This design was run with modified .lib files in place of the original ASAP7 PDK's. Gate delays, capacitances and power were changed (see the excerpt below), so these are not the results of the original ASAP7. The PDK's .lef, .gds and wire RC files are unchanged.

[src/rtl/anim_pkg.sv]
// Shared encodings and sizing helpers for the animation frame sequencer.
package anim_pkg;

  localparam logic [1:0] MODE_LOOP     = 2'd0;
  localparam logic [1:0] MODE_ONESHOT  = 2'd1;
  localparam logic [1:0] MODE_PINGPONG = 2'd2;
  localparam logic [1:0] MODE_HOLD     = 2'd3;

  localparam logic [1:0] ST_IDLE   = 2'd0;
  localparam logic [1:0] ST_PLAY   = 2'd1;
  localparam logic [1:0] ST_PAUSED = 2'd2;
  localparam logic [1:0] ST_DONE   = 2'd3;

  function automatic int unsigned frame_pixels(input int unsigned w, input int unsigned h);
    return w * h;
  endfunction

  // Address width covering every pixel of every frame, never below one bit.
  function automatic int unsigned addr_width(input int unsigned frames, input int unsigned w,
                                             input int unsigned h);
    int unsigned aw;
    aw = $clog2(frames * w * h);
    return (aw == 0) ? 1 : aw;
  endfunction

endpackage

[src/rtl/anim_tick_gen.sv]
// Frame-step tick generator: cycle counter with speed shift, pause gating and restart clear.
module anim_tick_gen
  import anim_pkg::*;
#(
  parameter int unsigned PERIOD = 33554432
) (
  input  logic       clk,
  input  logic       rst_n,
  input  logic       clr,
  input  logic       en,
  input  logic [1:0] speed,
  output logic       tick_c
);

  localparam int unsigned CW = $clog2(PERIOD + 1);

  logic [CW-1:0] cnt_q, cnt_d;
  logic [CW-1:0] lim_c, last_c;

  // A zero limit at high speed degenerates to a tick every enabled cycle.
  always_comb begin
    lim_c  = CW'(PERIOD) >> speed;
    last_c = (lim_c == '0) ? '0 : lim_c - CW'(1);
    tick_c = en && !clr && (cnt_q >= last_c);
    cnt_d  = cnt_q;
    if (clr) begin
      cnt_d = '0;
    end else if (tick_c) begin
      cnt_d = '0;
    end else if (en) begin
      cnt_d = cnt_q + CW'(1);
    end
  end

  always_ff @(posedge clk or negedge rst_n) begin
    if (!rst_n) begin
      cnt_q <= '0;
    end else begin
      cnt_q <= cnt_d;
    end
  end

endmodule

[src/rtl/anim_sequencer.sv]
// Animation frame sequencer: play-mode FSM over the frame index plus a registered
// pixel-to-ROM address path for the current frame.
module anim_sequencer
  import anim_pkg::*;
#(
  parameter int unsigned FRAMES  = 16,
  parameter int unsigned FRAME_W = 160,
  parameter int unsigned FRAME_H = 120,
  parameter int unsigned PERIOD  = 33554432,
  parameter int unsigned XW      = 8,
  parameter int unsigned YW      = 8
) (
  input  logic                                            clk,
  input  logic                                            rst_n,
  input  logic                                            start,
  input  logic                                            pause,
  input  logic [1:0]                                      mode,
  input  logic [1:0]                                      speed,
  input  logic [XW-1:0]                                   req_x,
  input  logic [YW-1:0]                                   req_y,
  output logic [addr_width(FRAMES, FRAME_W, FRAME_H)-1:0] rom_addr,
  output logic                                            addr_valid,
  output logic [$clog2(FRAMES)-1:0]                       frame,
  output logic                                            wrap,
  output logic                                            done
);

  localparam int unsigned AW           = addr_width(FRAMES, FRAME_W, FRAME_H);
  localparam int unsigned FW           = $clog2(FRAMES);
  localparam int unsigned FRAME_PIXELS = frame_pixels(FRAME_W, FRAME_H);
  localparam logic [FW-1:0] LAST       = FW'(FRAMES - 1);

  logic [1:0]    state_q, state_d;
  logic [FW-1:0] frame_q, frame_d;
  logic          dir_q, dir_d;
  logic          wrap_q, wrap_d;
  logic          done_q, done_d;
  logic [AW-1:0] addr_q, addr_d;
  logic          valid_q, valid_d;
  logic          tick_c;
  logic          tick_en_c;
  logic          in_range_c;
  logic [AW-1:0] base_c, offs_c;

  assign tick_en_c = (state_q == ST_PLAY) && !pause;

  anim_tick_gen #(
    .PERIOD(PERIOD)
  ) u_tick (
    .clk   (clk),
    .rst_n (rst_n),
    .clr   (start),
    .en    (tick_en_c),
    .speed (speed),
    .tick_c(tick_c)
  );

  // Next state and frame stepping; dir_q=0 means counting up.
  always_comb begin
    state_d = state_q;
    frame_d = frame_q;
    dir_d   = dir_q;
    wrap_d  = 1'b0;
    if (start) begin
      state_d = ST_PLAY;
      frame_d = '0;
      dir_d   = 1'b0;
    end else begin
      case (state_q)
        ST_IDLE: ;
        ST_PLAY: begin
          if (pause) begin
            state_d = ST_PAUSED;
          end else if (tick_c) begin
            case (mode)
              MODE_LOOP: begin
                if (frame_q == LAST) begin
                  frame_d = '0;
                  wrap_d  = 1'b1;
                end else begin
                  frame_d = frame_q + FW'(1);
                end
              end
              MODE_ONESHOT: begin
                if (frame_q == LAST || frame_q == LAST - FW'(1)) begin
                  frame_d = LAST;
                  wrap_d  = 1'b1;
                  state_d = ST_DONE;
                end else begin
                  frame_d = frame_q + FW'(1);
                end
              end
              MODE_PINGPONG: begin
                // Turn on arrival at an end frame so it is shown for one period only.
                if (!dir_q) begin
                  if (frame_q == LAST) begin
                    frame_d = frame_q - FW'(1);
                    dir_d   = 1'b1;
                  end else begin
                    frame_d = frame_q + FW'(1);
                    if (frame_q == LAST - FW'(1)) begin
                      dir_d  = 1'b1;
                      wrap_d = 1'b1;
                    end
                  end
                end else begin
                  if (frame_q == '0) begin
                    frame_d = frame_q + FW'(1);
                    dir_d   = 1'b0;
                  end else begin
                    frame_d = frame_q - FW'(1);
                    if (frame_q == FW'(1)) begin
                      dir_d  = 1'b0;
                      wrap_d = 1'b1;
                    end
                  end
                end
              end
              default: ;
            endcase
          end
        end
        ST_PAUSED: begin
          if (!pause) begin
            state_d = ST_PLAY;
          end
        end
        ST_DONE: ;
        default: state_d = ST_IDLE;
      endcase
    end
    done_d = (state_d == ST_DONE);
  end

  // Out-of-range requests fall back to the frame base address.
  always_comb begin
    in_range_c = (32'(req_x) < FRAME_W) && (32'(req_y) < FRAME_H);
    base_c     = AW'(frame_q) * AW'(FRAME_PIXELS);
    offs_c     = AW'(req_y) * AW'(FRAME_W) + AW'(req_x);
    addr_d     = in_range_c ? base_c + offs_c : base_c;
    valid_d    = in_range_c;
  end

  always_ff @(posedge clk or negedge rst_n) begin
    if (!rst_n) begin
      state_q <= ST_IDLE;
      frame_q <= '0;
      dir_q   <= 1'b0;
      wrap_q  <= 1'b0;
      done_q  <= 1'b0;
      addr_q  <= '0;
      valid_q <= 1'b0;
    end else begin
      state_q <= state_d;
      frame_q <= frame_d;
      dir_q   <= dir_d;
      wrap_q  <= wrap_d;
      done_q  <= done_d;
      addr_q  <= addr_d;
      valid_q <= valid_d;
    end
  end

  assign rom_addr   = addr_q;
  assign addr_valid = valid_q;
  assign frame      = frame_q;
  assign wrap       = wrap_q;
  assign done       = done_q;

endmodule

[config.mk]
export PLATFORM = asap7
export DESIGN_NAME = anim_sequencer
export DESIGN_NICKNAME = d
export VERILOG_FILES = /design/src/rtl/anim_pkg.sv /design/src/rtl/anim_tick_gen.sv /design/src/rtl/anim_sequencer.sv
export SDC_FILE = /design/constraint.sdc
export NUM_CORES = 1
export LEC_CHECK = 0
export ABC_AREA = 1
export BC_NLDM_LIB_FILES = /design/modified/asap7sc7p5t_AO_RVT_FF_nldm_211120.lib /design/modified/asap7sc7p5t_INVBUF_RVT_FF_nldm_220122.lib /design/modified/asap7sc7p5t_OA_RVT_FF_nldm_211120.lib /design/modified/asap7sc7p5t_SIMPLE_RVT_FF_nldm_211120.lib /design/modified/asap7sc7p5t_SEQ_RVT_FF_nldm_220123.lib
export BUFFER_PORTS_ARGS = -buffer_cell BUFx2_ASAP7_75t_R
export CAP_MARGIN = 0
export CORE_UTILIZATION = 54
export CORNER = BC
export CTS_CLUSTER_DIAMETER = 25
export CTS_CLUSTER_SIZE = 10
export DETAILED_ROUTE_END_ITERATION = 16
export PLACE_DENSITY = 0.79
export SLEW_MARGIN = 20
export SYNTH_ARGS = -nofsm -noshare
export SYNTH_HDL_FRONTEND = slang
export SYNTH_SLANG_ARGS = --single-unit
[constraint.sdc]
# times in ps, capacitances in fF
create_clock -name clk -period 290 [get_ports clk]
set_input_delay 29 -clock clk [delete_from_list [all_inputs] [get_ports clk]]
set_output_delay 29 -clock clk [all_outputs]
set_load 0.5 [all_outputs]
[asap7_excerpts/config.mk]
# From asap7/config.mk (excerpt)
# The design's config.mk overrides what is set with ?=.
export DONT_USE_CELLS          = *x1p*_ASAP7* *xp*_ASAP7*
export DONT_USE_CELLS          += SDF* ICG*
export IO_PLACER_H             ?= M4
export IO_PLACER_V             ?= M5
export PLACE_DENSITY ?= 0.60
export MIN_ROUTING_LAYER       ?= M2
export MIN_CLK_ROUTING_LAYER   ?= M4
export MAX_ROUTING_LAYER       ?= M7
[asap7_excerpts/tech.lef]
# From asap7/lef/asap7_tech_1x_201209.lef (excerpt)
LAYER M1
  TYPE ROUTING ;
  DIRECTION VERTICAL ;
  PITCH 0.036 ;
  WIDTH 0.018 ;
END M1
LAYER M2
  TYPE ROUTING ;
  DIRECTION HORIZONTAL ;
  WIDTH 0.018 ;
  PITCH 0.045 0.036 ;
END M2
LAYER M3
  TYPE ROUTING ;
  DIRECTION VERTICAL ;
  PITCH 0.036 ;
  WIDTH 0.018 ;
END M3
LAYER M4
  TYPE ROUTING ;
  DIRECTION HORIZONTAL ;
  PITCH 0.048 ;
  WIDTH 0.024 ;
END M4
LAYER M5
  TYPE ROUTING ;
  DIRECTION VERTICAL ;
  PITCH 0.048 ;
  WIDTH 0.024 ;
END M5
LAYER M6
  TYPE ROUTING ;
  DIRECTION HORIZONTAL ;
  PITCH 0.064 ;
  WIDTH 0.032 ;
END M6
LAYER M7
  TYPE ROUTING ;
  DIRECTION VERTICAL ;
  PITCH 0.064 ;
  WIDTH 0.032 ;
  TYPE ROUTING ;
  DIRECTION VERTICAL ;
END M7
# From asap7/lef/asap7sc7p5t_28_R_1x_220121a.lef (excerpt)
SITE asap7sc7p5t
  CLASS CORE ;
  SIZE 0.054 BY 0.270 ;
END asap7sc7p5t
[asap7_excerpts/setRC.tcl]
# From asap7/setRC.tcl (excerpt)
# Resistance in kohm and capacitance in fF, per um of wire. Final timing uses extracted values instead.
set_layer_rc -layer M2 -resistance 4.62311E-02 -capacitance 1.84542E-01
set_layer_rc -layer M3 -resistance 3.63251E-02 -capacitance 1.53955E-01
set_layer_rc -layer M4 -resistance 2.03083E-02 -capacitance 1.89434E-01
set_layer_rc -layer M5 -resistance 1.93005E-02 -capacitance 1.71593E-01
set_layer_rc -layer M6 -resistance 1.18619E-02 -capacitance 1.76146E-01
set_layer_rc -layer M7 -resistance 1.25311E-02 -capacitance 1.47030E-01
set_wire_rc -signal -resistance 3.23151E-02 -capacitance 1.73323E-01
set_wire_rc -clock -resistance 5.13971E-02 -capacitance 1.44549E-01
[asap7_excerpts/modified/cells.lib]
/* Modified .lib (not the original ASAP7 values) */
/* Excerpt of the modified library that the flow read. Cells: for some kinds of gate, the type with
   the most instances after synthesis of run 1. It also covers part of the worst setup path after
   layout of run 1. Delay tables are given for some arcs of that path, cut to the rows and columns
   near its slews and loads. Of an arc's conditions, only those that set its delay on the path are
   kept. Further tables are examples, with their first few index points only. Units and nominal
   conditions, the same in each file, are given once. Other cells, attributes and tables are
   omitted. */
/* /design/modified/asap7sc7p5t_AO_RVT_FF_nldm_211120.lib (modified) */
library (asap7sc7p5t_AO_RVT_FF_nldm_211120) {
  delay_model : table_lookup;
  capacitive_load_unit (1,ff);
  leakage_power_unit : "1pW";
  time_unit : "1ps";
  voltage_unit : "1V";
  nom_voltage : 0.77;
  lu_table_template (delay_template_7x7_x1) {
    variable_1 : input_net_transition;
    variable_2 : total_output_net_capacitance;
  }
  cell (AO21x1_ASAP7_75t_R) {
    area : 0.08748;
    leakage_power () {
      value : 73.8136;
    }
    pin (Y) {
      direction : output;
      function : "(A1 * A2) + (B)";
    }
    pin (A1) {
      direction : input;
      capacitance : 0.626208;
      rise_capacitance : 0.626208;
      fall_capacitance : 0.617713;
    }
    pin (A2) {
      direction : input;
      capacitance : 0.640515;
      rise_capacitance : 0.640515;
      fall_capacitance : 0.640341;
    }
    pin (B) {
      direction : input;
      capacitance : 0.640808;
      rise_capacitance : 0.633086;
      fall_capacitance : 0.640808;
    }
  }
  cell (AOI21x1_ASAP7_75t_R) {
    area : 0.11664;
    pin (Y) {
      direction : output;
      function : "(!A1 * !B) + (!A2 * !B)";
      timing () {
        related_pin : "B";
        timing_sense : negative_unate;
        timing_type : combinational;
        when : "(A1 * !A2)";
        cell_rise (delay_template_7x7_x1) {
          index_1 ("10, 20");
          index_2 ("1.44, 2.88, 5.76");
          values ( \
            "11.9492, 16.0218, 24.062", \
            "15.1016, 19.4912, 27.5675" \
          );
        }
      }
    }
    pin (A1) {
      direction : input;
      capacitance : 1.25219;
      rise_capacitance : 1.23551;
      fall_capacitance : 1.25219;
    }
    pin (A2) {
      direction : input;
      capacitance : 1.10067;
      rise_capacitance : 1.09973;
      fall_capacitance : 1.10067;
    }
    pin (B) {
      direction : input;
      capacitance : 1.25404;
      rise_capacitance : 1.25404;
      fall_capacitance : 1.25152;
    }
  }
}
/* /design/modified/asap7sc7p5t_INVBUF_RVT_FF_nldm_220122.lib (modified) */
library (asap7sc7p5t_INVBUF_RVT_FF_nldm_211120) {
  lu_table_template (delay_template_7x7_x1) {
    variable_1 : input_net_transition;
    variable_2 : total_output_net_capacitance;
  }
  power_lut_template (power_template_7x7_x1) {
    variable_1 : input_transition_time;
    variable_2 : total_output_net_capacitance;
  }
  cell (BUFx2_ASAP7_75t_R) {
    area : 0.0729;
    leakage_power () {
      value : 80.8901;
    }
    pin (Y) {
      direction : output;
      function : "A";
    }
    pin (A) {
      direction : input;
      capacitance : 0.617435;
      rise_capacitance : 0.617435;
      fall_capacitance : 0.617075;
    }
  }
  cell (BUFx6f_ASAP7_75t_R) {
    area : 0.1458;
    pin (Y) {
      direction : output;
      function : "A";
      timing () {
        related_pin : "A";
        timing_sense : positive_unate;
        timing_type : combinational;
        cell_fall (delay_template_7x7_x1) {
          index_1 ("20, 40");
          index_2 ("5.76, 11.52, 23.04");
          values ( \
            "18.9889, 21.8348, 26.9266", \
            "23.7195, 26.6973, 31.899" \
          );
        }
      }
    }
    pin (A) {
      direction : input;
      capacitance : 1.42648;
      rise_capacitance : 1.42648;
      fall_capacitance : 1.42269;
    }
  }
  cell (INVx1_ASAP7_75t_R) {
    area : 0.04374;
    leakage_power () {
      value : 35.8778;
    }
    pin (Y) {
      direction : output;
      function : "!A";
      timing () {
        related_pin : "A";
        timing_sense : negative_unate;
        timing_type : combinational;
        cell_fall (delay_template_7x7_x1) {
          index_1 ("20, 40");
          index_2 ("0.72, 1.44");
          values ( \
            "6.47402, 8.83937", \
            "8.13539, 11.3245" \
          );
        }
      }
      internal_power () {
        related_pin : "A";
        rise_power (power_template_7x7_x1) {
          index_1 ("5, 10");
          index_2 ("0.72, 1.44");
          values ( \
            "0.140503, 0.144705", \
            "0.13528, 0.137809" \
          );
        }
      }
    }
    pin (A) {
      direction : input;
      capacitance : 0.827296;
      rise_capacitance : 0.82725;
      fall_capacitance : 0.827296;
    }
  }
}
/* /design/modified/asap7sc7p5t_OA_RVT_FF_nldm_211120.lib (modified) */
library (asap7sc7p5t_OA_RVT_FF_nldm_211120) {
  lu_table_template (delay_template_7x7_x1) {
    variable_1 : input_net_transition;
    variable_2 : total_output_net_capacitance;
  }
  cell (OA21x2_ASAP7_75t_R) {
    area : 0.10206;
    pin (Y) {
      direction : output;
      function : "(A1 * B) + (A2 * B)";
      timing () {
        related_pin : "B";
        timing_sense : positive_unate;
        timing_type : combinational;
        when : "(A1 * !A2)";
        cell_fall (delay_template_7x7_x1) {
          index_1 ("20, 40, 80");
          index_2 ("1.44, 2.88");
          values ( \
            "17.7418, 19.9916", \
            "22.3407, 24.7378", \
            "28.7766, 31.3589" \
          );
        }
      }
    }
    pin (A1) {
      direction : input;
      capacitance : 0.828598;
      rise_capacitance : 0.817561;
      fall_capacitance : 0.828598;
    }
    pin (A2) {
      direction : input;
      capacitance : 0.868977;
      rise_capacitance : 0.868977;
      fall_capacitance : 0.868884;
    }
    pin (B) {
      direction : input;
      capacitance : 0.85267;
      rise_capacitance : 0.85267;
      fall_capacitance : 0.843198;
    }
  }
  cell (OAI21x1_ASAP7_75t_R) {
    area : 0.11664;
    leakage_power () {
      value : 75.0912;
    }
    pin (Y) {
      direction : output;
      function : "(!A1 * !A2) + (!B)";
    }
    pin (A1) {
      direction : input;
      capacitance : 1.66054;
      rise_capacitance : 1.66054;
      fall_capacitance : 1.64139;
    }
    pin (A2) {
      direction : input;
      capacitance : 1.44575;
      rise_capacitance : 1.444;
      fall_capacitance : 1.44575;
    }
    pin (B) {
      direction : input;
      capacitance : 1.84771;
      rise_capacitance : 1.84688;
      fall_capacitance : 1.84771;
    }
  }
}
/* /design/modified/asap7sc7p5t_SIMPLE_RVT_FF_nldm_211120.lib (modified) */
library (asap7sc7p5t_SIMPLE_RVT_FF_nldm_250407) {
  lu_table_template (delay_template_7x7) {
    variable_1 : input_net_transition;
    variable_2 : total_output_net_capacitance;
  }
  power_lut_template (power_template_7x7) {
    variable_1 : input_transition_time;
    variable_2 : total_output_net_capacitance;
  }
  cell (AND2x2_ASAP7_75t_R) {
    area : 0.08748;
    cell_leakage_power : 116.979;
    leakage_power () {
      value : 116.979;
    }
    pin (Y) {
      direction : output;
      function : "(A * B)";
      timing () {
        related_pin : "A";
        timing_sense : positive_unate;
        timing_type : combinational;
        cell_rise (delay_template_7x7) {
          index_1 ("5, 10");
          index_2 ("1.44, 2.88");
          values ( \
            "14.6598, 17.17", \
            "15.6383, 18.1461" \
          );
        }
      }
    }
    pin (A) {
      direction : input;
      capacitance : 0.599459;
      rise_capacitance : 0.599459;
      fall_capacitance : 0.58749;
    }
    pin (B) {
      direction : input;
      capacitance : 0.611632;
      rise_capacitance : 0.610707;
      fall_capacitance : 0.611632;
    }
  }
  cell (FAx1_ASAP7_75t_R) {
    area : 0.20412;
    cell_leakage_power : 127.978;
    leakage_power () {
      value : 127.978;
    }
    pin (CON) {
      direction : output;
      function : "(!A * !B) + (!A * !CI) + (!B * !CI)";
      timing () {
        related_pin : "A";
        timing_sense : negative_unate;
        timing_type : combinational;
        cell_rise (delay_template_7x7) {
          index_1 ("5, 10");
          index_2 ("0.72, 1.44, 2.88");
          values ( \
            "11.3773, 14.4391, 20.4952", \
            "12.4743, 15.5463, 21.6204" \
          );
        }
      }
    }
    pin (SN) {
      direction : output;
      function : "(A * B * !CI) + (A * !B * CI) + (!A * B * CI) + (!A * !B * !CI)";
    }
    pin (A) {
      direction : input;
      capacitance : 2.71756;
      rise_capacitance : 2.71756;
      fall_capacitance : 2.71506;
    }
    pin (B) {
      direction : input;
      capacitance : 2.98183;
      rise_capacitance : 2.97748;
      fall_capacitance : 2.98183;
    }
    pin (CI) {
      direction : input;
      capacitance : 2.19622;
      rise_capacitance : 2.19322;
      fall_capacitance : 2.19622;
    }
  }
  cell (NAND2x1_ASAP7_75t_R) {
    area : 0.08748;
    cell_leakage_power : 77.4042;
    leakage_power () {
      value : 77.4042;
    }
    pin (Y) {
      direction : output;
      function : "(!A) + (!B)";
      timing () {
        related_pin : "A";
        timing_sense : negative_unate;
        timing_type : combinational;
        cell_rise (delay_template_7x7) {
          index_1 ("5, 10, 20");
          index_2 ("0.72, 1.44, 2.88");
          values ( \
            "10.0814, 12.6844, 17.7441", \
            "12.2122, 14.8307, 19.9248", \
            "15.9826, 19.0982, 24.3932" \
          );
        }
      }
    }
    pin (A) {
      direction : input;
      capacitance : 1.25162;
      rise_capacitance : 1.25162;
      fall_capacitance : 1.21256;
    }
    pin (B) {
      direction : input;
      capacitance : 1.25344;
      rise_capacitance : 1.25157;
      fall_capacitance : 1.25344;
    }
  }
  cell (NOR2x1_ASAP7_75t_R) {
    area : 0.08748;
    cell_leakage_power : 44.038;
    leakage_power () {
      value : 44.038;
    }
    pin (Y) {
      direction : output;
      function : "(!A * !B)";
      timing () {
        related_pin : "A";
        timing_sense : negative_unate;
        timing_type : combinational;
        cell_fall (delay_template_7x7) {
          index_1 ("5, 10, 20, 40");
          index_2 ("1.44, 2.88, 5.76");
          values ( \
            "8.22586, 11.4627, 17.8111", \
            "9.66, 12.9162, 19.2912", \
            "12.2696, 15.8709, 22.285", \
            "15.8556, 20.5358, 28.1695" \
          );
        }
      }
      internal_power () {
        related_pin : "B";
        rise_power (power_template_7x7) {
          index_1 ("5, 10");
          index_2 ("0.72, 1.44, 2.88");
          values ( \
            "0.501188, 0.512771, 0.522086", \
            "0.488311, 0.497916, 0.510574" \
          );
        }
      }
    }
    pin (A) {
      direction : input;
      capacitance : 1.28554;
      rise_capacitance : 1.24225;
      fall_capacitance : 1.28554;
    }
    pin (B) {
      direction : input;
      capacitance : 1.30294;
      rise_capacitance : 1.30294;
      fall_capacitance : 1.30063;
    }
  }
  cell (OR4x1_ASAP7_75t_R) {
    area : 0.10206;
    cell_leakage_power : 90.1429;
    leakage_power () {
      value : 90.1429;
    }
    pin (Y) {
      direction : output;
      function : "(A) + (B) + (C) + (D)";
      timing () {
        related_pin : "A";
        timing_sense : positive_unate;
        timing_type : combinational;
        cell_rise (delay_template_7x7) {
          index_1 ("5, 10");
          index_2 ("0.72, 1.44");
          values ( \
            "9.46495, 11.4192", \
            "10.8173, 12.7739" \
          );
        }
      }
    }
    pin (A) {
      direction : input;
      capacitance : 0.945979;
      rise_capacitance : 0.945979;
      fall_capacitance : 0.943747;
    }
    pin (B) {
      direction : input;
      capacitance : 0.883649;
      rise_capacitance : 0.867087;
      fall_capacitance : 0.883649;
    }
    pin (C) {
      direction : input;
      capacitance : 0.881761;
      rise_capacitance : 0.863519;
      fall_capacitance : 0.881761;
    }
    pin (D) {
      direction : input;
      capacitance : 0.907838;
      rise_capacitance : 0.888005;
      fall_capacitance : 0.907838;
    }
  }
  cell (TIEHIx1_ASAP7_75t_R) {
    area : 0.04374;
    cell_leakage_power : 0.683228;
    leakage_power () {
      value : 0.683228;
    }
    pin (H) {
      direction : output;
      function : "1";
    }
  }
  cell (XNOR2x1_ASAP7_75t_R) {
    area : 0.17496;
    pin (Y) {
      direction : output;
      function : "(A * B) + (!A * !B)";
      timing () {
        related_pin : "B";
        timing_sense : positive_unate;
        timing_type : combinational;
        when : "A";
        cell_fall (delay_template_7x7) {
          index_1 ("5, 10");
          index_2 ("2.88, 5.76, 11.52");
          values ( \
            "17.8859, 23.8829, 35.6072", \
            "19.5677, 25.5769, 37.315" \
          );
        }
      }
    }
    pin (A) {
      direction : input;
      capacitance : 1.63078;
      rise_capacitance : 1.58748;
      fall_capacitance : 1.63078;
    }
    pin (B) {
      direction : input;
      capacitance : 1.64826;
      rise_capacitance : 1.6344;
      fall_capacitance : 1.64826;
    }
  }
  cell (XOR2x2_ASAP7_75t_R) {
    area : 0.16038;
    cell_leakage_power : 134.062;
    leakage_power () {
      value : 134.062;
    }
    pin (Y) {
      direction : output;
      function : "(A * !B) + (!A * B)";
    }
    pin (A) {
      direction : input;
      capacitance : 0.965951;
      rise_capacitance : 0.891157;
      fall_capacitance : 0.965951;
    }
    pin (B) {
      direction : input;
      capacitance : 1.04929;
      rise_capacitance : 1.04929;
      fall_capacitance : 1.04294;
    }
  }
}
/* /design/modified/asap7sc7p5t_SEQ_RVT_FF_nldm_220123.lib (modified) */
library (asap7sc7p5t_SEQ_RVT_FF_nldm_220123) {
  lu_table_template (delay_template_7x7) {
    variable_1 : input_net_transition;
    variable_2 : total_output_net_capacitance;
  }
  power_lut_template (passive_power_template_7x1) {
    variable_1 : input_transition_time;
  }
  cell (DFFASRHQNx1_ASAP7_75t_R) {
    area : 0.37908;
    leakage_power () {
      value : 162.07;
    }
    pin (QN) {
      direction : output;
      function : "IQN";
      timing () {
        related_pin : "CLK";
        timing_sense : non_unate;
        timing_type : rising_edge;
        cell_fall (delay_template_7x7) {
          index_1 ("20, 40");
          index_2 ("1.44, 2.88, 5.76");
          values ( \
            "48.8036, 55.698, 66.1957", \
            "53.3236, 60.208, 70.7142" \
          );
        }
      }
    }
    pin (CLK) {
      direction : input;
      capacitance : 0.493089;
      rise_capacitance : 0.493089;
      fall_capacitance : 0.492899;
      internal_power () {
        when : "(!D * !RESETN * !SETN * !QN)";
        rise_power (passive_power_template_7x1) {
          index_1 ("5, 10, 20");
          values ( \
            "0.2676, 0.263728, 0.259978" \
          );
        }
      }
    }
    pin (D) {
      direction : input;
      capacitance : 0.61096;
      rise_capacitance : 0.61096;
      fall_capacitance : 0.608101;
    }
    pin (RESETN) {
      direction : input;
      capacitance : 0.786851;
      rise_capacitance : 0.786851;
      fall_capacitance : 0.784297;
    }
    pin (SETN) {
      direction : input;
      capacitance : 1.14117;
      rise_capacitance : 1.13887;
      fall_capacitance : 1.14117;
    }
    ff (IQN,IQNN) {
      clear : "!SETN";
      clocked_on : "CLK";
      next_state : "!D";
      preset : "!RESETN";
    }
  }
}
(results with the modified .lib)
Cells and area after synthesis of run 1, for the excerpt's cell types
{"cell": "INVx1", "n": 106, "area_um2": 4.636}
{"cell": "DFFASRHQNx1", "n": 55, "area_um2": 20.849}
{"cell": "NOR2x1", "n": 53, "area_um2": 4.636}
{"cell": "AND2x2", "n": 40, "area_um2": 3.499}
{"cell": "AO21x1", "n": 30, "area_um2": 2.624}
{"cell": "NAND2x1", "n": 24, "area_um2": 2.100}
{"cell": "AOI21x1", "n": 22, "area_um2": 2.566}
{"cell": "XOR2x2", "n": 20, "area_um2": 3.208}
{"cell": "OAI21x1", "n": 17, "area_um2": 1.983}
{"cell": "OA21x2", "n": 7, "area_um2": 0.714}
{"cell": "BUFx2", "n": 7, "area_um2": 0.510}
{"cell": "FAx1", "n": 6, "area_um2": 1.225}
{"cell": "BUFx6f", "n": 5, "area_um2": 0.729}
{"cell": "XNOR2x1", "n": 4, "area_um2": 0.700}
{"cell": "OR4x1", "n": 2, "area_um2": 0.204}
{"cell": "TIEHIx1", "n": 1, "area_um2": 0.044}
{"cell": "types not in the excerpt (22)", "n": 101, "area_um2": 11.897}
{"cell": "total", "n": 500, "area_um2": 62.125}

Worst setup path after layout of run 1, arc by arc
Extracted parasitics: loads include the wires, and delays are computed at the effective capacitance, not at the whole load.
{"block": "layout_path_start", "path_type": "register to register", "launch_clk_at_ps": 47.1}
{"cell": "DFFASRHQNx1", "pins": "CLK->QN", "edge_in_out": "rise->fall", "input_wire_delay_ps": 0.0, "in_slew_ps": 22.8, "fanout": 1, "output_load_fF": 1.45, "cell_delay_ps": 49.4}
{"cell": "BUFx6f", "pins": "A->Y", "edge_in_out": "fall->fall", "input_wire_delay_ps": 0.1, "in_slew_ps": 20.8, "fanout": 14, "output_load_fF": 21.00, "cell_delay_ps": 23.7}
{"cell": "NOR2x2", "pins": "A->Y", "edge_in_out": "fall->rise", "input_wire_delay_ps": 3.9, "in_slew_ps": 27.9, "fanout": 6, "output_load_fF": 9.99, "cell_delay_ps": 21.5}
{"cell": "NOR2x2", "pins": "A->Y", "edge_in_out": "rise->fall", "input_wire_delay_ps": 1.1, "in_slew_ps": 34.9, "fanout": 3, "output_load_fF": 4.71, "cell_delay_ps": 17.5}
{"cell": "OA21x2", "pins": "B->Y", "edge_in_out": "fall->fall", "input_wire_delay_ps": 0.3, "in_slew_ps": 21.0, "fanout": 1, "output_load_fF": 1.72, "cell_delay_ps": 18.4}
{"cell": "XNOR2x1", "pins": "B->Y", "edge_in_out": "fall->fall", "input_wire_delay_ps": 0.1, "in_slew_ps": 9.1, "fanout": 3, "output_load_fF": 3.27, "cell_delay_ps": 19.9}
{"cell": "INVx1", "pins": "A->Y", "edge_in_out": "fall->rise", "input_wire_delay_ps": 0.5, "in_slew_ps": 20.2, "fanout": 2, "output_load_fF": 2.76, "cell_delay_ps": 13.6}
{"cell": "NOR2x1", "pins": "A->Y", "edge_in_out": "rise->fall", "input_wire_delay_ps": 0.3, "in_slew_ps": 18.3, "fanout": 2, "output_load_fF": 2.29, "cell_delay_ps": 13.9}
{"cell": "AOI21x1", "pins": "B->Y", "edge_in_out": "fall->rise", "input_wire_delay_ps": 0.2, "in_slew_ps": 17.8, "fanout": 2, "output_load_fF": 3.19, "cell_delay_ps": 19.5}
{"cell": "INVx1", "pins": "A->Y", "edge_in_out": "rise->fall", "input_wire_delay_ps": 0.3, "in_slew_ps": 27.6, "fanout": 1, "output_load_fF": 1.30, "cell_delay_ps": 9.2}
{"cell": "AOI21x1", "pins": "B->Y", "edge_in_out": "fall->rise", "input_wire_delay_ps": 0.1, "in_slew_ps": 11.3, "fanout": 1, "output_load_fF": 1.57, "cell_delay_ps": 12.7}
{"cell": "NOR2x1", "pins": "B->Y", "edge_in_out": "rise->fall", "input_wire_delay_ps": 0.2, "in_slew_ps": 16.5, "fanout": 1, "output_load_fF": 1.54, "cell_delay_ps": 10.2}
{"cell": "OAI21x1", "pins": "A2->Y", "edge_in_out": "fall->rise", "input_wire_delay_ps": 0.1, "in_slew_ps": 12.0, "fanout": 1, "output_load_fF": 0.96, "cell_delay_ps": 10.1}
{"cell": "XOR2x2", "pins": "A->Y", "edge_in_out": "rise->rise", "input_wire_delay_ps": 0.1, "in_slew_ps": 12.4, "fanout": 1, "output_load_fF": 0.79, "cell_delay_ps": 24.6}
{"block": "layout_capture", "arrival_time_ps": 318.5, "required_time_ps": 325.1, "path_slack_ps": 6.6}

(results with the modified .lib)
==> results of run 1 <==
power by group through the flow:
stage	combinational [mW]	sequential, mW	clock (mW)
final	0.369	0.175	0.181
after global routing	0.386	0.176	0.189
after CTS	0.366	0.177	0.183
after detailed placement	0.364	0.181	0
after global placement	0.360	0.181	0
after floorplan	0.277	0.179	0
sequential cells by signal, indices dropped and copies added, names as in the netlist:
signal and flops:
u_tick.cnt_q 26, rom_addr 19, wrap 1, state_q 2, dir_q 1, addr_valid 1, done 1, frame 4
what timing repair did:
item	CTS	global route
hold buffers	6	0
setup buffers	0	1
gates resized for setup	0	0
endpoints found under the hold margin	7	0
endpoints found under the setup margin	0	2
final timing paths:
path	cells past startpoint	slack, ps	start	endpoint
min in group asynchronous	1	5	rst_n	frame[2]
hold / removal	3	3	req_x[1]	rom_addr[1]
setup / recovery	13	7	frame[0]	rom_addr[17]
max in group asynchronous	1	236	rst_n	rom_addr[14]
hold reg to reg	1	49	u_tick.cnt_q[13]	u_tick.cnt_q[13]
setup reg to reg	13	7	frame[0]	rom_addr[17]
cells in the mapped netlist:
library cell,number,area (um^2)
MAJx2,3,0.3937
OAI22x1,1,0.1458
INVx2,2,0.1166
OA211x2,5,0.5832
AOI21x1,22,2.566
NOR3x1,3,0.4811
AO21x1,30,2.624
INVx5,1,0.1021
DFFASRHQNx1,55,20.85
TIEHIx1,1,0.04374
AND5x1,1,0.1166
NOR2x2,7,1.021
BUFx6f,5,0.7290
INVx3,1,0.07290
NAND2x2,3,0.4374
OAI21x1,17,1.983
BUFx3,3,0.2624
AOI211x1,7,1.225
AO22x1,2,0.2624
AO32x1,2,0.2333
INVx1,106,4.636
XNOR2x1,4,0.6998
XOR2x1,4,0.6998
AND2x2,40,3.499
NAND3x1,1,0.1604
AND2x4,1,0.1458
NOR2x1,53,4.636
AND3x1,34,2.974
AND4x1,11,1.123
OR2x2,1,0.08748
XNOR2x2,6,0.9623
AOI22x1,2,0.2916
BUFx2,7,0.5103
OR4x1,2,0.2041
XOR2x2,20,3.208
FAx1,6,1.225
NAND2x1,24,2.100
OA21x2,7,0.7144
area by class of cell:
| type | count | area [um^2] | share of cell area [%] |
|---|---|---|---|
| Multi-Input combinational cell | 319 | 34.86 | 47.22 |
| Tie cell | 55 | 2.406 | 3.258 |
| Inverter | 110 | 4.928 | 6.675 |
| Tap cell | 78 | 2.274 | 3.081 |
| Timing Repair Buffer | 92 | 7.596 | 10.29 |
| Clock buffer | 7 | 0.9185 | 1.244 |
| Sequential cell | 55 | 20.85 | 28.24 |
layout by cell type (no fill, tap or decap), types with 3 or more instances in the layout:
cell / Yosys / layout
TIEHIx1: 1 / 55
INVx1: 106 / 106
MAJx2: 3 / 3
BUFx4: 0 / 5
NAND2x1: 24 / 24
NOR2x2: 7 / 7
BUFx3: 3 / 31
FAx1: 6 / 6
OAI21x1: 17 / 17
OA211x2: 5 / 5
XNOR2x2: 6 / 6
NOR3x1: 3 / 3
AOI21x1: 22 / 22
XOR2x2: 20 / 20
AOI211x1: 7 / 7
AND2x2: 40 / 39
DFFASRHQNx1: 55 / 55
XOR2x1: 4 / 4
NAND2x2: 3 / 3
BUFx6f: 5 / 6
OA21x2: 7 / 7
AO21x1: 30 / 30
AND4x1: 11 / 11
AND3x1: 34 / 34
NOR2x1: 53 / 53
XNOR2x1: 4 / 4
BUFx2: 7 / 55
kinds of logic (layout without fill, tap and decap cells):
logic type | after synthesis | after routing | share of synthesized area, %
and+or+nand+nor | 181 | 181 | 27.34
buffers and inverters | 125 | 209 | 10.35
AOI/OAI and AO/OA | 95 | 95 | 17.11
DFF | 55 | 55 | 33.56
xor gates and xnor gates | 34 | 34 | 8.965
adders and majority gates | 9 | 9 | 2.605
other | 1 | 55 | 0.07041
tightest hold or removal path, delay by kind of cell:
family	cells	cell delay [ps]
buf+inv	2	23
simple gates	1	13
metrics by stage:
stage	setup TNS (ps)	cells
2_1_floorplan	-19.46	554
3_3_place_gp	-3.947	702
3_5_place_dp	-27.60	702
4_1_cts	0	715
5_1_grt	0	716
6_report	0	716
per-layer routing:
layer	wire length (um)	GRT usage, %
M2	373	17.79
M3	590	19.26
M4	80	1.367
M5	29	1.942
M6	0	0
M7	0	0
==> run summary, run 1 <==
Post-synthesis sequential area ratio: 33.56%
Mean Syn Cell Area: 0.1243 um^2
Netlist Area Pre-Place: 62.13 um^2
Mean routed wirelength per cell: 1.500 um
CTS tree: done
Finished Core Util: 65.58%
CP peak stage delay: 49 ps
H-Tree Level Count: 2
Clock-pin slew on the worst setup and hold paths: 23 ps
Largest net degree at the start of global routing: 56
Final period utilization: 97.73%
Grt ovf: 0
Switching Share: 40.76%
Mapped Cells: 500
Total GRT Usage: 8.370%
Die extent in x: 12.73 um
Die ar.: 161.9 um^2
Clock Skews: 3.568 ps
Vias in the first global route: 4357
Cell variety after synth: 38
Max cap viols: 0
Worst EP arrival: 319 ps
Antenna Nets Post-Route: 0
Core area: 112.6 um^2
Post-Route WL: 1074 um
Min-delay worst type: input port to register
WHS: 3.310 ps
Pint: 0.4292 mW
Slew headroom: 37.36%
Worst path top cell family by delay: simple AND/OR/NAND/NOR gates
Final Cell Area: 73.83 um^2
Worst Setup Path Type: register to register
Area post-placement: 72.33 um^2
DRC Markers: 0
CP bufs+invs: 3
Top Ports: 50
Nets: 668
Vias per inst: 6.117
Final WS setup: 6.596 ps
First DRT Iteration DRCs: 63
Vias: 4380
Clk buf depth: 2
RD Place Congestion: 0.5024
Final setup violation count: 0
Pwr/cell area: 9815 mW/mm^2
Slew Viols, Final: 0
CP Cell Sequence: BUFx6f, NOR2x2, NOR2x2, OA21x2, XNOR2x1, INVx1, NOR2x1, AOI21x1, INVx1, AOI21x1, NOR2x1, OAI21x1, XOR2x2
Fill count: 594
Crit end category: register
Post-Place Worst Slack: -10.30 ps
Fin. Hold Viols: 0
Flops & latches, synth: 55
CTS Root Cell: BUFx4
Critical path launch point type: register
Status: completed
Leakage dissipation: 39.14 nW
Total chip power: 0.7247 mW
Number of buffers created by CTS: 5
CTS sink count: 55
WP data required: 325 ps
Comb pwr share: 50.9%
I/O Buffers: 49
Worst Path Max Fanout: 14
RSZ-0062 raised after global routing: false
VDD IR-drop max: 0.004073 V
HPWL Detailed: 885 um
Starting Density: 55.18%
First-pass GRT wire length: 1844 um
Clock Latency Late Sink: 47 ps
P&R area growth vs syn: 18.85%
Share of layout cells above drive strength 1: 30.72%
Min Tclk post-route: 283.4 ps
Synth warn: 1
Reg power frac: 24.1%
Die height: 12.73 um
Router iterations before antenna repair: 3
Core Rows: 39
Slowest-stage cell, CP: DFFASRHQNx1
Maximum operating frequency: 3529 MHz
NetSw: 0.2954 mW
Clock power frac: 24.9%
# diodes: 0
Worst-Margin Slew: 200.5 ps
Note: power is estimated with default switching activity, not from simulation.
==> inputs of run 2 (changes only) <==
--- a/config.mk
+++ b/config.mk
@@ -9,12 +9,11 @@
 export BC_NLDM_LIB_FILES = /design/modified/asap7sc7p5t_AO_RVT_FF_nldm_211120.lib /design/modified/asap7sc7p5t_INVBUF_RVT_FF_nldm_220122.lib /design/modified/asap7sc7p5t_OA_RVT_FF_nldm_211120.lib /design/modified/asap7sc7p5t_SIMPLE_RVT_FF_nldm_211120.lib /design/modified/asap7sc7p5t_SEQ_RVT_FF_nldm_220123.lib
 export BUFFER_PORTS_ARGS = -buffer_cell BUFx2_ASAP7_75t_R
 export CAP_MARGIN = 0
-export CORE_UTILIZATION = 54
+export CORE_UTILIZATION = 35
 export CORNER = BC
 export CTS_CLUSTER_DIAMETER = 25
 export CTS_CLUSTER_SIZE = 10
 export DETAILED_ROUTE_END_ITERATION = 16
-export PLACE_DENSITY = 0.79
 export SLEW_MARGIN = 20
 export SYNTH_ARGS = -nofsm -noshare
 export SYNTH_HDL_FRONTEND = slang
(results with the modified .lib)
==> run summary, run 2 (synthesis gave the netlist of run 1 again) <==
Status: completed
Vias: 4372 (-0.18%)
Final setup violation count: 0 (unchanged)
Setup TNS Final: 0 ps (unchanged)
Commonest cells after routing, fill and taps aside: INVx1 (106), BUFx2 (56), DFFASRHQNx1 (55), TIEHIx1 (55), BUFx3 (55)
RD Place Congestion: 0.5617 (+12%)
CTS tree: done
CTS Root Cell: BUFx4
Placed instance count: 723 (+3.0%)
Finished Core Util: 43.59% (-22 points)
Total GRT Usage: 6.035% (-2.3 points)
Max reg flops: 26 (unchanged)
WP data required: 330 ps (+5 ps)
Pwr/cell area: 9492 mW/mm^2 (-3.3%)
Nets: 693 (+3.7%)
Share of layout cells above drive strength 1: 33.48% (+2.8 points)
Grt ovf: 0 (unchanged)
VDD IR-drop max: 0.003358 V (-18%)
Number of buffers created by CTS: 5 (unchanged)
Post-Route WL: 1130 um (+5.2%)
Min-delay worst type: input port to register
Finished Layout Cells: 761 (+6.3%)
Fill count: 910 (+53%)
Post-Place Worst Slack: -2.254 ps (+8.044 ps)
DRC Markers: 0 (unchanged)
Slew headroom: 37.18% (-0.17 points)
Final period utilization: 97.24% (-0.49 points)
Largest net degree at the start of global routing: 56 (unchanged)
Clock Skews: 3.382 ps (-0.1863 ps)
Final WS setup: 8.007 ps (+1.411 ps)
Slew Viols, Final: 0 (unchanged)
Vias in the first global route: 4098 (-5.9%)
Worst Setup Path Type: register to register
Worst-Margin Slew: 201.0 ps (+0.5573 ps)
R2R setup slack: 8 ps (about the same)
H-Tree Level Count: 2 (unchanged)
Top Ports: 50 (unchanged)
Core area: 175.7 um^2 (+56%)
Die extent in x: 15.32 um (+20%)
Worst EP arrival: 322 ps (+3 ps)
RSZ-0062 raised after global routing: false
Mean routed wirelength per cell: 1.485 um (-1.0%)
Clk buf depth: 2 (unchanged)
Antenna Nets Post-Route: 0 (unchanged)
Area post-placement: 72.89 um^2 (+0.77%)
P&R area growth vs syn: 23.31%
Core Rows: 49 (+26%)
Crit end category: register
Max cap viols: 0 (unchanged)
Worst Path Max Fanout: 8 (-6)
HPWL Detailed: 897.9 um (+1.5%)
I/O Buffers: 49 (unchanged)
Router iterations before antenna repair: 3 (unchanged)
Starting Density: 35.35% (-20 points)
First-pass GRT wire length: 1855 um (+0.60%)
Clock Latency Late Sink: 47 ps (about the same)
Leakage dissipation: 42.07 nW (+7.5%)
Clock-pin slew on the worst setup and hold paths: 22 ps (about the same)
Fin. Hold Viols: 0 (unchanged)
# diodes: 0 (unchanged)
Die ar.: 234.8 um^2 (+45%)
First DRT Iteration DRCs: 95 (+51%)
Vias per inst: 5.745 (-6.1%)
Critical path launch point type: register
Most common cell after layout, fill and taps aside: INVx1
Biggest register: u_tick.cnt_q
WHS: 3.896 ps (+0.5857 ps)
Min Tclk post-route: 282.0 ps (-1.411 ps)
Total chip power: 0.7271 mW (+0.34%)
Maximum operating frequency: 3546 MHz (+0.50%)
CTS sink count: 55 (unchanged)
Final Cell Area: 76.60 um^2 (+3.8%)
Die height: 15.32 um (+20%)
## run 2: cell types whose count changed in the layout (fill, tap and decap cells not counted)
cell and change:
AND3x1 -1, AND3x2 +1, BUFx2 +1, BUFx3 +24
## run 2: path summary, 6_finish.rpt
path,endpoint,depth (start not counted),from
setup / recovery,u_tick.cnt_q[18],12,u_tick.cnt_q[0]
hold / removal,rom_addr[0],3,req_x[0]
setup reg to reg,u_tick.cnt_q[18],12,u_tick.cnt_q[0]
hold reg to reg,u_tick.cnt_q[25],2,u_tick.cnt_q[25]
max in group asynchronous,rom_addr[4],1,rst_n
min in group asynchronous,u_tick.cnt_q[24],1,rst_n
## run 2: metal layers
layer / up-vias / wire (um) / global-route usage (%)
M7: - / 0 / 0
M6: 0 / 0 / 0
M5: 0 / 34 / 1.530
M4: 39 / 75 / 1.369
M3: 167 / 567 / 12.39
M2: 2361 / 453 / 14.03
M1: 1805 / - / -
## run 2: where the power goes
group | internal (mW) | switching, mW | total, mW
registers | 0.165 | 0.00916 | 0.174
logic | 0.173 | 0.200 | 0.372
clock network | 0.0933 | 0.0871 | 0.180
total | 0.431 | 0.296 | 0.727
## run 2: what timing repair did
| item | 4_1_cts | 5_1_grt |
|---|---|---|
| hold endpoints to repair | 7 | 0 |
| setup endpoints to repair | 0 | 10 |
| setup buffers | 0 | 24 |
| hold buffers | 6 | 0 |
| resized for setup | 0 | 1 |
## run 2: area by class of cell
class | count | area, um^2 | area share (%)
clock buffers | 7 | 0.9185 | 1.199
flip-flops and latches | 55 | 20.85 | 27.22
repair buffers | 117 | 9.769 | 12.75
tie cells | 55 | 2.406 | 3.140
inverters | 110 | 4.928 | 6.433
well taps | 98 | 2.858 | 3.730
multi-input cells | 319 | 34.88 | 45.53
## run 2: critical path, cell delays in order, from the launching register on
cell         delay (ps)
DFFASRHQNx1          55
INVx1                14
AND3x1               24
AND3x1               24
AND3x2               25
AND3x1               21
AND2x2               18
NOR2x2               12
NOR2x2               15
INVx3                 8
NAND2x2              16
BUFx6f               25
AOI211x1             11
==> inputs of run 3 (changes only) <==
==> constraint.sdc (replaced) <==
# times in ps, capacitances in fF
create_clock -name clk -period 240 [get_ports clk]
set_input_delay 24 -clock clk [delete_from_list [all_inputs] [get_ports clk]]
set_output_delay 24 -clock clk [all_outputs]
set_load 0.5 [all_outputs]
(results with the modified .lib)
==> run summary, run 3 (synthesis gave the netlist of run 1 again) <==
Die extent in x: 15.32 um (unchanged)
Total GRT Usage: 6.739% (+0.70 points)
Core area: 175.7 um^2 (unchanged)
Area post-placement: 80.54 um^2 (+11%)
Mean routed wirelength per cell: 1.449 um (-2.4%)
Crit end category: register
R2R setup slack: -31 ps (-39 ps)
DR WL M3: 636 um (+12%)
VDD IR-drop max: 0.003457 V (+2.9%)
Clock power frac: 19.8% (-5.0 points)
Clock-pin slew on the worst setup and hold paths: 25 ps (+2 ps)
Leakage dissipation: 51.12 nW (+22%)
RSZ-0062 raised after global routing: true
Final setup violation count: 35 (+35)
Slowest-stage cell, CP: DFFASRHQNx1
Antenna Nets Post-Route: 0 (unchanged)
Biggest register: u_tick.cnt_q
Most used cell, CP: XOR2x2
Top Ports: 50 (unchanged)
Core Rows: 49 (unchanged)
Worst EP arrival: 304 ps (-17 ps)
Share of layout cells above drive strength 1: 41.55% (+8.1 points)
Router iterations before antenna repair: 4 (+1)
Reg power frac: 23.3% (-0.7 points)
Grt ovf: 0 (unchanged)
Post-Place Worst Slack: -55.58 ps (-53.32 ps)
Critical path launch point type: register
Max reg flops: 26 (unchanged)
Die ar.: 234.8 um^2 (unchanged)
FF-to-FF path depth: 10 (-2)
Pint: 0.5185 mW (+20%)
Clk buf depth: 2 (unchanged)
Worst Path Max Fanout: 7 (-1)
H-Tree Level Count: 2 (unchanged)
Starting Density: 35.35% (unchanged)
CP peak stage delay: 54 ps (about the same)
Final Cell Area: 85.03 um^2 (+11%)
Clock Skews: 4.298 ps (+0.9166 ps)
Setup TNS Final: -615.8 ps (-615.8 ps)
Fin. Hold Viols: 0 (unchanged)
Min-delay worst type: input port to asynchronous set/reset pin
Violated checks: setup timing
Nets: 775 (+12%)
M2 Wirelength: 470 um (+3.8%)
CTS tree: done
Worst-Margin Slew: 113.7 ps (-87.27 ps)
CP bufs+invs: 1 (-2)
Pwr/cell area: 10560 mW/mm^2 (+11%)
Most common cell after layout, fill and taps aside: BUFx3
Largest net degree at the start of global routing: 32 (-43%)
Min Tclk post-route: 270.9 ps (-11.12 ps)
Vias in the first global route: 4713 (+15%)
P&R area growth vs syn: 36.87%
End of the worst register-to-register path: rom_addr[16]
Final WS setup: -30.88 ps (-38.88 ps)
Status: finished, violations left
CP Cell Sequence: BUFx6f, NAND2x2, XOR2x2, XOR2x2, XOR2x2, OAI21x1, AOI21x1, NOR2x1, OAI21x1, XOR2x1
WP data required: 273 ps (-56 ps)
Slew headroom: 64.45% (+27 points)
First-pass GRT wire length: 2069 um (+12%)
Worst path top cell family by delay: XOR/XNOR gates
Critical path depth: 10 (-2)
I/O Buffers: 49 (unchanged)
Clock Latency Late Sink: 49 ps (+2 ps)
Post-Route WL: 1223 um (+8.2%)
Commonest cells after routing, fill and taps aside: BUFx3 (115), INVx1 (106), BUFx2 (65)
Die height: 15.32 um (unchanged)
Worst Setup Path Type: register to register
Max cap viols: 0 (unchanged)
Vias: 4755 (+8.8%)
HPWL Detailed: 993 um (+11%)
Final period utilization: 112.9% (+16 points)
Worst r2r src: frame[1]
WHS: 1.402 ps (-2.494 ps)
Number of buffers created by CTS: 5 (unchanged)
Maximum operating frequency: 3692 MHz (+4.1%)
Comb pwr share: 56.9% (+5.7 points)
Finished Core Util: 48.38% (+4.8 points)
Placed instance count: 799 (+11%)
Vias per inst: 5.634 (-1.9%)
CTS sink count: 55 (unchanged)
# diodes: 0 (unchanged)
Switching Share: 42.26% (+1.6 points)
Wire length on M4: 74 um (-1.3%)
Slew Viols, Final: 0 (unchanged)
RD Place Congestion: 0.5743 (+2.2%)
Finished Layout Cells: 844 (+11%)
First DRT Iteration DRCs: 74 (-22%)
DRC Markers: 0 (unchanged)
NetSw: 0.3795 mW (+28%)
Total chip power: 0.8981 mW (+24%)
CTS Root Cell: BUFx4
-- run 3: changes by cell type in the layout (fill, tap and decap cells not counted), moves of 3 or more --
cell	change
AND3x1	-3
BUFx3	+60
BUFx6f	+11
AND2x2	-4
AND3x4	+4
BUFx2	+9
AND2x4	+4
-- run 3: routing by layer --
layer | part of all wire (%) | track usage (%) | vias to the layer above
M3 | 52 | 14.61 | 170
M7 | 0 | 0 | -
M2 | 38 | 14.71 | 2570
M6 | 0 | 0 | 0
M4 | 6.1 | 1.472 | 44
M5 | 3.4 | 1.797 | 0
M1 | - | - | 1971
-- run 3: power by group through the flow --
stage / sequential, mW / combinational, mW / clock [mW]
4_1_cts: 0.209 / 0.514 / 0.184
6_report: 0.209 / 0.511 / 0.178
3_3_place_gp: 0.215 / 0.494 / 0
3_5_place_dp: 0.215 / 0.498 / 0
2_1_floorplan: 0.216 / 0.337 / 0
5_1_grt: 0.210 / 0.535 / 0.192
-- run 3: layout make-up --
cell class | count | area [um^2]
clock buffer | 5 | 0.5103
clock inverter | 3 | 0.1895
fill | 920 | 90.72
inverter | 110 | 4.928
multi-input combinational | 319 | 35.63
sequential | 55 | 20.85
tap | 98 | 2.858
tie | 55 | 2.406
timing repair buffer | 199 | 17.66
-- run 3: what timing repair did --
action,4_1_cts,5_1_grt
endpoints found under the hold margin,40,0
endpoints found under the setup margin,40,41
setup buffers,11,12
pin swaps,20,13
cloned,1,0
hold buffers,16,0
resized for setup,10,4
-- run 3: worst reg2reg max path: cells and delay by family, from the launching register on --
family / cells / stage delay (ps)
flip-flops: 1 / 54
buffers and inverters: 1 / 23
XOR/XNOR: 4 / 103
AO/OA/AOI/OAI: 3 / 43
AND/OR/NAND/NOR: 2 / 35
-- run 3: worst max path at each step --
stage / startpoint / endpoint / slack, ps
after global placement: req_y[0] / rom_addr[15] / -54
after floorplan: req_y[0] / rom_addr[15] / -57
after CTS: frame[1] / rom_addr[17] / -32
after detailed placement: req_y[0] / rom_addr[15] / -56
after global routing: frame[1] / rom_addr[15] / -39
final: frame[1] / rom_addr[16] / -31
